### config.mk
export PLATFORM = asap7
export DESIGN_NAME = pc_redirect_ctrl
export DESIGN_NICKNAME = d
export VERILOG_FILES = /design/src/rtl/pc_redirect_ctrl.sv
export SDC_FILE = /design/constraint.sdc
export NUM_CORES = 1
export LEC_CHECK = 0
export ABC_AREA = 0
export BUFFER_PORTS_ARGS = -buffer_cell BUFx4_ASAP7_75t_R
export CAP_MARGIN = 20
export CORE_AREA = 1 1 14.2 11.2
export CORNER = BC
export DETAILED_ROUTE_END_ITERATION = 7
export DIE_AREA = 0 0 15.2 12.2
export GPL_TIMING_DRIVEN = 1
export PLACE_DENSITY_LB_ADDON = 0.1
export SYNTH_ARGS = -nofsm -noshare
export SYNTH_HDL_FRONTEND = slang
export SYNTH_SLANG_ARGS = --single-unit
### constraint.sdc
# times in ps, capacitances in fF
create_clock -name clk -period 507 [get_ports clk]
set_input_delay 25.35 -clock clk [delete_from_list [all_inputs] [get_ports clk]]
set_output_delay 25.35 -clock clk [all_outputs]
set_load 2 [all_outputs]
### src/rtl/pc_redirect_ctrl.sv
// rtl/pc_redirect_ctrl.sv - PC register, redirect/flush control and event counters
module pc_redirect_ctrl #(
    parameter logic [31:0] RESET_PC = 32'h0000_3000,
    parameter int          CNT_W    = 16
) (
    input  logic             clk,
    input  logic             rst,
    input  logic [1:0]       NextType,
    input  logic [31:0]      IDEXPC4,
    input  logic [31:0]      JumpPC,
    input  logic             BranchPredTaken,
    input  logic [31:0]      BranchTarget,
    input  logic             Stall,
    output logic [31:0]      PC,
    output logic             IFIDFlush,
    output logic             IDEXFlush,
    output logic             FetchValid,
    output logic             Redirecting,
    output logic [CNT_W-1:0] MispredictCnt,
    output logic [CNT_W-1:0] JumpCnt
);

    localparam logic [1:0] S_BOOT  = 2'd0;
    localparam logic [1:0] S_RUN   = 2'd1;
    localparam logic [1:0] S_REDIR = 2'd2;

    localparam logic [CNT_W-1:0] CNT_MAX = {CNT_W{1'b1}};

    logic [1:0]       r_state;
    logic [31:0]      r_pc;
    logic [CNT_W-1:0] r_mis_cnt;
    logic [CNT_W-1:0] r_jmp_cnt;

    logic             w_run;
    logic             w_mis;
    logic             w_jmp;
    logic             w_redirect;
    logic [31:0]      w_next_pc;
    logic [1:0]       w_next_state;

    // Redirects are only honoured in RUN; in REDIR the EX stage holds a bubble.
    assign w_run      = (r_state == S_RUN);
    assign w_mis      = w_run && (NextType == 2'b01);
    assign w_jmp      = w_run && (NextType == 2'b10);
    assign w_redirect = w_mis || w_jmp;

    always_comb begin
        w_next_pc = r_pc;
        if (r_state == S_BOOT) begin
            w_next_pc = r_pc;
        end else if (w_mis) begin
            w_next_pc = IDEXPC4;
        end else if (w_jmp) begin
            w_next_pc = JumpPC;
        end else if (Stall) begin
            w_next_pc = r_pc;
        end else if (BranchPredTaken) begin
            w_next_pc = BranchTarget;
        end else begin
            w_next_pc = r_pc + 32'd4;
        end
    end

    always_comb begin
        w_next_state = S_BOOT;
        case (r_state)
            S_BOOT:  w_next_state = S_RUN;
            S_RUN:   w_next_state = w_redirect ? S_REDIR : S_RUN;
            S_REDIR: w_next_state = S_RUN;
            default: w_next_state = S_BOOT;
        endcase
    end

    always_ff @(posedge clk) begin
        if (rst) begin
            r_state   <= S_BOOT;
            r_pc      <= RESET_PC;
            r_mis_cnt <= '0;
            r_jmp_cnt <= '0;
        end else begin
            r_state <= w_next_state;
            r_pc    <= w_next_pc;
            if (w_mis && (r_mis_cnt != CNT_MAX)) begin
                r_mis_cnt <= r_mis_cnt + 1'b1;
            end
            if (w_jmp && (r_jmp_cnt != CNT_MAX)) begin
                r_jmp_cnt <= r_jmp_cnt + 1'b1;
            end
        end
    end

    assign PC            = r_pc;
    assign IFIDFlush     = w_redirect;
    assign IDEXFlush     = w_redirect;
    assign FetchValid    = (r_state != S_BOOT);
    assign Redirecting   = (r_state == S_REDIR);
    assign MispredictCnt = r_mis_cnt;
    assign JumpCnt       = r_jmp_cnt;

endmodule

==> flow_metrics.env, run 1 <==
export IMPL_dieHeight_um=12.20
export IMPL_grtUsagem2_pct=26.28
export IMPL_critical_path_peak_fanout=35
export IMPL_fin_nets=799
export IMPL_min_period_over_period_pct=65.02
export IMPL_critPathRequiredTime_ps=482
export IMPL_drt_first_iter_violations=202
export IMPL_setup_violations_final=0
export IMPL_place_congestion=0.5721
export IMPL_postCtsSetupRepairBufs=0
export IMPL_num_vias=5942
export IMPL_ys_seq_area_share_pct=30.01
export IMPL_arrival_ps=304
export IMPL_skew_ps=2.786
export IMPL_top_usage_layer="M2"
export IMPL_synth_fp_nets=651
export IMPL_grt_setup_unrepaired="false"
export IMPL_netlist_area_um2=64.12
export IMPL_synthCells=549
export IMPL_numClockSinks=66
export IMPL_htree_levels=3
export IMPL_max_freq_ghz=3.034
export IMPL_cts_buffers=9
export IMPL_critPathKind="register to output port"
export IMPL_ys_ff_latch=66
export IMPL_m3_usage_pct=20.93
export IMPL_synthDistinctLibCells=28
export IMPL_grt_max_degree=51
export IMPL_drt_total_wl_mm=1.750
export IMPL_max_cap_violations=0
export IMPL_wl_per_cell_um=2.258
export IMPL_dr_pass1_iters=4
export IMPL_path_clk_slew_ps=16
export IMPL_core_area_um2=131.1
export IMPL_cts_buffer_depth=2
export IMPL_outcome="finished clean"
export IMPL_crit_path_end_kind="output port"
export IMPL_yosysWarnings=1
export IMPL_drive_above_1_share_pct=44.79
export IMPL_ir_drop_mv=2.239
export IMPL_fin_tns_setup_ps=0
export IMPL_whs_ps=6.299
export IMPL_cts_resized=0
export IMPL_hold_path_class="input pin to register"
export IMPL_area_growth_pct=29.24
export IMPL_power_leakage_uw=0.05497
export IMPL_fp_dieW_um=15.20
export IMPL_ioPinCount=170
export IMPL_root_buffer="BUFx4"
export IMPL_start_util_pct=48.92
export IMPL_holdBufCountCts=2
export IMPL_startpoint_type="register"
export IMPL_grt_total_usage_pct=11.35
export IMPL_max_slew_margin_pct=36.95
export IMPL_grt_ovfl_total=0
export IMPL_slew_violations=0
export IMPL_async_reset_ff_share_pct=0
export IMPL_globalRoutem4Util_pct=5.099
export IMPL_die_area_um2=185.4
export IMPL_cts_tree="done"
export IMPL_drc=0
export IMPL_grt_pass1_wl_mm=2.743
export IMPL_synth_flop_cell="DFFHQNx1"
export IMPL_tightestPinTransition_ps=201.8
export IMPL_clock_latency_ps=47
export IMPL_antenna_cells=0
export IMPL_dpl_hpwl_mm=1.291
export IMPL_avgSynthCellArea_um2=0.1168
export IMPL_grt_pass1_vias=5776
export IMPL_viasPerCell=7.667
export IMPL_ant_nets=0
export IMPL_period_minus_slack_ps=329.7
export IMPL_io_buffers=169
export IMPL_hold_viol_final=0
export IMPL_cellPowerDensity_mw_per_mm2=6342
export IMPL_rows=37
## layout by cell type, fill, tap and decap left out, types with 4 or more instances in the layout
| master | count |
|---|---|
| OAI21x1 | 21 |
| INVx1 | 72 |
| AO221x1 | 17 |
| XNOR2x2 | 18 |
| AND2x2 | 31 |
| DFFHQNx1 | 66 |
| OR5x1 | 14 |
| OR3x1 | 40 |
| OR4x1 | 21 |
| AO32x1 | 16 |
| NAND2x1 | 25 |
| AND4x1 | 4 |
| OR2x2 | 22 |
| NOR2x1 | 6 |
| BUFx4 | 178 |
| OA21x2 | 26 |
| OA211x2 | 24 |
| AND3x1 | 33 |
| AO21x1 | 42 |
## critical path, cell delays in order (launching register included)
cell and delay [ps]:
DFFHQNx1 49, INVx1 20, OR4x1 95, NAND2x1 58, BUFx4 33
## layout make-up
| type | count | area, um2 |
|---|---|---|
| Clock buffer | 14 | 1.575 |
| Clock inverter | 1 | 0.07290 |
| Fill cell | 703 | 48.22 |
| Inverter | 72 | 3.149 |
| Multi-Input combinational cell | 374 | 39.02 |
| Sequential cell | 66 | 19.25 |
| Tap cell | 74 | 2.158 |
| Timing Repair Buffer | 174 | 17.66 |
## layer usage
metal  share of wire [%]  wire (um)
M2                    37        656
M3                    44        771
M4                    14        238
M5                   4.8         84
M6                     0          0
M7                     0          0
## report_power, final
part	internal [uW]	switching [uW]
Combinational	92.1	62.5
Clock	73.2	71.2
Sequential	212	14.7
Total	377	148
## cell usage after synthesis (4+ instances only)
library cell / n / area [um2]
INVx1: 72 / 3.149
XNOR2x2: 18 / 2.887
AND3x1: 33 / 2.887
OR4x1: 21 / 2.143
BUFx2: 36 / 2.624
NOR2x1: 6 / 0.5249
OR3x1: 40 / 3.499
AO32x1: 16 / 1.866
AND2x2: 31 / 2.712
AO21x1: 42 / 3.674
OR2x2: 22 / 1.925
AO221x1: 17 / 2.479
OAI21x1: 21 / 2.449
OA21x2: 26 / 2.654
OR5x1: 14 / 1.633
AND4x1: 4 / 0.4082
DFFHQNx1: 66 / 19.25
NAND2x1: 25 / 2.187
OA211x2: 24 / 2.799
## final timing paths
check                           slack [ps]  cells after the start        start     endpoint
worst max-delay path                   177                      4   r_state[1]    IDEXFlush
worst min-delay path                     6                      3          rst  JumpCnt[15]
worst max register to register         220                      6   r_state[1]       PC[31]
worst min register to register          40                      1  JumpCnt[15]  JumpCnt[15]
## logic make-up (layout without fill, tap and decap cells)
family | count (synthesis) | count (layout) | share of synthesized area [%]
buffers and inverters | 109 | 261 | 9.141
XOR/XNOR | 18 | 18 | 4.502
AO/OA/AOI/OAI | 158 | 158 | 27.90
flip-flops | 66 | 66 | 30.01
AND/OR/NAND/NOR | 198 | 198 | 28.44
## sequential cells by signal, summed over array words and instances (netlist names)
register	count
r_state	2
JumpCnt	16
PC	32
MispredictCnt	16
## metrics by stage
| step | power (uW) | instance area, um2 | util (%) | worst slack (ps) | cells |
|---|---|---|---|---|---|
| 4_1_cts | 525.6 | 82.87 | 63.22 | 177.3 | 775 |
| 2_1_floorplan | 330.1 | 64.12 | - | 257.9 | 549 |
| 3_3_place_gp | 385.7 | 81.08 | 61.85 | 224.7 | 758 |
| 3_5_place_dp | 386.8 | 81.08 | 61.85 | 220.3 | 758 |
| 6_report | 525.6 | 82.87 | 63.22 | 177.4 | 775 |
| 5_1_grt | 538.1 | 82.87 | 63.22 | 161.8 | 775 |
Power figures use the tool's default switching activity.
==> run 2: changes to the inputs <==
--- a/config.mk
+++ b/config.mk
@@ -8,10 +8,10 @@
 export ABC_AREA = 0
 export BUFFER_PORTS_ARGS = -buffer_cell BUFx4_ASAP7_75t_R
 export CAP_MARGIN = 20
-export CORE_AREA = 1 1 14.2 11.2
+export CORE_AREA = 1 1 14.6 11.5
 export CORNER = BC
 export DETAILED_ROUTE_END_ITERATION = 7
-export DIE_AREA = 0 0 15.2 12.2
+export DIE_AREA = 0 0 15.6 12.5
 export GPL_TIMING_DRIVEN = 1
 export PLACE_DENSITY_LB_ADDON = 0.1
 export SYNTH_ARGS = -nofsm -noshare
==> constraint.sdc (replaced) <==
# times in ps, capacitances in fF
create_clock -name clk -period 269 [get_ports clk]
set_input_delay 13.45 -clock clk [delete_from_list [all_inputs] [get_ports clk]]
set_output_delay 13.45 -clock clk [all_outputs]
set_load 2 [all_outputs]
==> run 2 against run 1 <==
  * Clock-buffer cell count is the same
  * Sequential share of layout area is 1.1 points lower
  * Clock power grew to 2.8 times the previous value
  * First-iteration DRC count fell by 6.9%
  * Worst hold slack got worse by 4.3 ps
  * Setup slack got worse by 170 ps
  * Global-route usage fell by 0.097 points
  * Sequential power increased by 86%
  * Largest cell class unchanged
==> flow_metrics.env, run 2 (synthesis results as in run 1) <==
export IMPL_max_slew_margin_pct=69.62
export IMPL_area_growth_pct=35.79
export IMPL_critical_path_peak_fanout=34
export IMPL_grt_setup_unrepaired="false"
export IMPL_fp_dieW_um=15.60
export IMPL_startpoint_type="register"
export IMPL_grt_ovfl_total=0
export IMPL_wl_per_cell_um=2.259
export IMPL_power_uw=1144
export IMPL_drt_total_wl_mm=1.841
export IMPL_critPathRequiredTime_ps=256
export IMPL_clock_latency_ps=48
export IMPL_htree_levels=3
export IMPL_max_freq_ghz=3.890
export IMPL_drt_first_iter_violations=188
export IMPL_io_buffers=169
export IMPL_fin_nets=836
export IMPL_cts_buffer_depth=2
export IMPL_setup_violations_final=0
export IMPL_dr_pass1_iters=4
export IMPL_root_buffer="BUFx4"
export IMPL_period_minus_slack_ps=257.1
export IMPL_tightestPinTransition_ps=97.21
export IMPL_grt_pass1_vias=5631
export IMPL_start_util_pct=46.11
export IMPL_ioPinCount=170
export IMPL_path_clk_slew_ps=18
export IMPL_grt_pass1_wl_mm=2.785
export IMPL_final_cell_mix="179 x BUFx4, 72 x INVx1, 66 x DFFHQNx1, 42 x AO21x1, 40 x OR3x1"
export IMPL_place_congestion=0.5880
export IMPL_ir_drop_mv=5.127
export IMPL_num_vias=6222
export IMPL_antenna_cells=0
export IMPL_largest_reg_flops=32
export IMPL_cts_buffers=9
export IMPL_hold_path_class="input pin to register"
export IMPL_numClockSinks=66
export IMPL_rows=38
export IMPL_grt_total_usage_pct=11.25
export IMPL_dieHeight_um=12.50
export IMPL_crit_path_end_kind="output port"
export IMPL_viasPerCell=7.634
export IMPL_drive_above_1_share_pct=47.77
export IMPL_arrival_ps=244
export IMPL_cts_tree="done"
export IMPL_hold_viol_final=0
export IMPL_skew_ps=3.046
export IMPL_n_fill_cell=761
export IMPL_max_cap_violations=0
export IMPL_post_place_ws_ps=18.50
export IMPL_critPathKind="register to output port"
export IMPL_die_area_um2=195.0
export IMPL_dpl_hpwl_mm=1.348
export IMPL_grt_max_degree=51
export IMPL_slew_violations=0
export IMPL_fin_tns_setup_ps=0
export IMPL_ant_nets=0
export IMPL_cellPowerDensity_mw_per_mm2=13140
export IMPL_core_area_um2=139.1
export IMPL_drc=0
export IMPL_fin_ws_ps=11.94
export IMPL_final_common_cell="BUFx4"
export IMPL_min_period_over_period_pct=95.56
export IMPL_power_leakage_uw=0.05915
export IMPL_outcome="finished clean"
export IMPL_final_core_util_pct=62.61
==> run 2: cell types whose count changed in the layout (fill, tap and decap cells not counted) <==
cell     previous run  this run
BUFx2               3        24
BUFx3               3        15
BUFx4f              3         0
BUFx12              1         3
BUFx24              0         2
BUFx6f              0         2
BUFx4             178       179
INVx6               0         1
NAND2x1            25        24
NAND2x2             0         1
==> run 2: path summary, 6_finish.rpt <==
check                           slack, ps          end  depth (start not counted)         from
worst max-delay path                   12    IDEXFlush                          5   r_state[1]
worst min-delay path                    2       PC[15]                          3  IDEXPC4[15]
worst max register to register         18       PC[18]                          7   r_state[1]
worst min register to register         39  JumpCnt[15]                          1  JumpCnt[15]
==> run 2: per-layer routing <==
layer  vias to the layer above  GRT usage [%]  wire length, um
M3                         593          20.75              798
M1                        2340              -                -
M6                           0              0                0
M7                           -              0                0
M5                           2          3.870               95
M4                         113          4.414              252
M2                        3174          26.13              693
==> run 2: where the power goes <==
group / internal, uW / switching, uW
logic: 184 / 126
registers: 399 / 24.4
clock network: 258 / 152
==> run 2: through the flow <==
step	area (um2)	cells	hold WS [ps]
5_1_grt	87.07	815	0.1631
2_1_floorplan	64.12	549	17.07
3_3_place_gp	82.39	773	32.75
4_1_cts	86.23	804	0.05267
3_5_place_dp	82.39	773	32.46
6_report	87.07	815	1.983
==> run 2: final cells by class <==
class                   count  area (um2)  area share, %
clock inverters             2      0.1895         0.2177
flip-flops and latches     66       19.25          22.10
inverters                  72       3.149          3.617
well taps                  76       2.216          2.545
multi-input cells         374       39.07          44.88
repair buffers            211       20.70          23.78
clock buffers              14       2.493          2.863
==> run 2: worst max-delay path, stage by stage (launching register included) <==
cell	delay (ps)
DFFHQNx1	50
INVx1	21
OR4x1	32
BUFx4	35
NAND2x2	23
BUFx4	26
==> run 2: what timing repair did <==
item | CTS | global route
resized for setup | 1 | 1
setup buffers | 0 | 2
hold buffers | 15 | 9
hold endpoints to repair | 15 | 8
pin swaps | 0 | 1
endpoints found under the setup margin | 2 | 2
==> run 3: changes to the inputs <==
--- a/config.mk
+++ b/config.mk
@@ -8,10 +8,10 @@
 export ABC_AREA = 0
 export BUFFER_PORTS_ARGS = -buffer_cell BUFx4_ASAP7_75t_R
 export CAP_MARGIN = 20
-export CORE_AREA = 1 1 14.6 11.5
+export CORE_AREA = 1 1 14.2 11.2
 export CORNER = BC
 export DETAILED_ROUTE_END_ITERATION = 7
-export DIE_AREA = 0 0 15.6 12.5
+export DIE_AREA = 0 0 15.2 12.2
 export GPL_TIMING_DRIVEN = 1
 export PLACE_DENSITY_LB_ADDON = 0.1
 export SYNTH_ARGS = -nofsm -noshare
==> constraint.sdc (replaced) <==
# times in ps, capacitances in fF
create_clock -name clk -period 330 [get_ports clk]
set_input_delay 16.5 -clock clk [delete_from_list [all_inputs] [get_ports clk]]
set_output_delay 16.5 -clock clk [all_outputs]
set_load 2 [all_outputs]
==> run 3 against run 2 <==
  * Critical path depth did not move
  * Clock power is 38% lower
  * Critical path type unchanged
  * Clock-buffer cell count fell by 2
==> flow_metrics.env, run 3 (synthesis results as in run 1) <==
export IMPL_final_cell_mix="178 x BUFx4, 72 x INVx1, 66 x DFFHQNx1, 42 x AO21x1, 40 x OR3x1"
export IMPL_grt_total_usage_pct=11.48
export IMPL_drive_above_1_share_pct=45.49
export IMPL_viasPerCell=7.709
export IMPL_cts_buffer_depth=2
export IMPL_clock_latency_ps=48
export IMPL_drt_first_iter_violations=166
export IMPL_power_leakage_uw=0.05614
export IMPL_worstPathCellList="INVx1 -> OR4x1 -> BUFx3 -> NAND2x1 -> BUFx4"
export IMPL_numClockSinks=66
export IMPL_hold_path_class="input pin to register"
export IMPL_fp_dieW_um=15.20
export IMPL_cts_resized=0
export IMPL_die_area_um2=185.4
export IMPL_wl_per_cell_um=2.261
export IMPL_setup_violations_final=0
export IMPL_final_common_cell="BUFx4"
export IMPL_area_growth_pct=30.90
export IMPL_power_uw=841.7
export IMPL_start_util_pct=48.92
export IMPL_grt_pass1_vias=5741
export IMPL_startpoint_type="register"
export IMPL_antenna_cells=0
export IMPL_outcome="finished clean"
export IMPL_slew_violations=0
export IMPL_slowest_delay_ps=50
export IMPL_io_buffers=169
export IMPL_dr_pass1_iters=4
export IMPL_max_cap_violations=0
export IMPL_core_area_um2=131.1
export IMPL_min_period_over_period_pct=86.41
export IMPL_critPathKind="register to output port"
export IMPL_slowest_stage="DFFHQNx1"
export IMPL_htree_levels=3
export IMPL_dieHeight_um=12.20
export IMPL_cts_buffers=9
export IMPL_fin_tns_setup_ps=0
export IMPL_crit_path_end_kind="output port"
export IMPL_grt_setup_unrepaired="false"
export IMPL_largest_reg_flops=32
export IMPL_grt_max_degree=51
export IMPL_grt_ovfl_total=0
export IMPL_rows=37
export IMPL_drt_total_wl_mm=1.773
export IMPL_hold_viol_final=0
export IMPL_path_clk_slew_ps=18
export IMPL_dpl_hpwl_mm=1.310
export IMPL_drc=0
export IMPL_place_congestion=0.5726
export IMPL_critPathRequiredTime_ps=314
export IMPL_skew_ps=3.470
export IMPL_grt_pass1_wl_mm=2.730
export IMPL_critical_path_peak_fanout=35
export IMPL_max_slew_margin_pct=66.89
export IMPL_root_buffer="BUFx4"
export IMPL_crit_family="buffers and inverters"
export IMPL_cts_tree="done"
export IMPL_tightestPinTransition_ps=105.9
export IMPL_fin_nets=808
export IMPL_num_vias=6044
export IMPL_path_buf_inv=3
export IMPL_cellPowerDensity_mw_per_mm2=10030
export IMPL_ioPinCount=170
export IMPL_ir_drop_mv=2.918
export IMPL_ant_nets=0
export IMPL_arrival_ps=269
export IMPL_period_minus_slack_ps=285.2
export IMPL_max_freq_ghz=3.507
==> run 3: changes by cell type in the layout (fill, tap and decap cells not counted), sizes merged <==
cell and change:
BUF -30, INV +1
==> run 3: routing by layer <==
layer | routed length, um | part of all wire, % | vias to the layer above | GRT usage (%)
M7 | 0 | 0 | - | 0
M6 | 0 | 0 | 0 | 0
M5 | 96 | 5.4 | 0 | 4.369
M4 | 239 | 13 | 118 | 5.141
M3 | 772 | 44 | 497 | 20.63
M2 | 664 | 37 | 3146 | 26.56
M1 | - | - | 2283 | -
==> run 3: power breakdown <==
part	total, uW	switching [uW]	internal [uW]
logic	242	98.8	143
clock network	254	117	137
registers	346	20.5	325
==> run 3: what timing repair did <==
item / CTS / global route
endpoints found under the setup margin: 0 / 0
hold buffers: 6 / 0
hold endpoints to repair: 8 / 0
setup buffers: 0 / 0
==> run 3: final timing paths <==
| path | to | slack (ps) | cells past startpoint | from |
|---|---|---|---|---|
| hold / removal | PC[19] | 3 | 3 | BranchTarget[19] |
| setup reg to reg | PC[18] | 62 | 7 | PC[2] |
| setup / recovery | IDEXFlush | 45 | 5 | r_state[1] |
| hold reg to reg | JumpCnt[15] | 40 | 1 | JumpCnt[15] |
==> run 3: through the flow <==
step	hold slack, ps	utilization (%)	std cells	instance area [um2]	setup slack [ps]
after floorplan	20.12	-	549	64.12	80.93
after global placement	35.83	62.23	763	81.58	65.25
after detailed placement	35.89	62.23	763	81.58	60.55
after CTS	1.355	64.03	784	83.94	48.65
after global routing	0.6200	64.03	784	83.94	35.61
final	2.981	64.03	784	83.94	44.83
==> run 3: final cells by class <==
type / count / area (um2)
flip-flops and latches: 66 / 19.25
fillers: 703 / 47.15
repair buffers: 183 / 18.44
clock buffers: 12 / 1.706
multi-input cells: 374 / 39.02
clock inverters: 3 / 0.2187
inverters: 72 / 3.149
well taps: 74 / 2.158
==> run 3: worst register-to-register path, stage delays in order, from the launching register on <==
cell      delay [ps]
DFFHQNx1          50
OR5x1             45
OR3x1             49
BUFx3             34
OR4x1             33
AND2x2            16
AO221x1           19
AO32x1            21
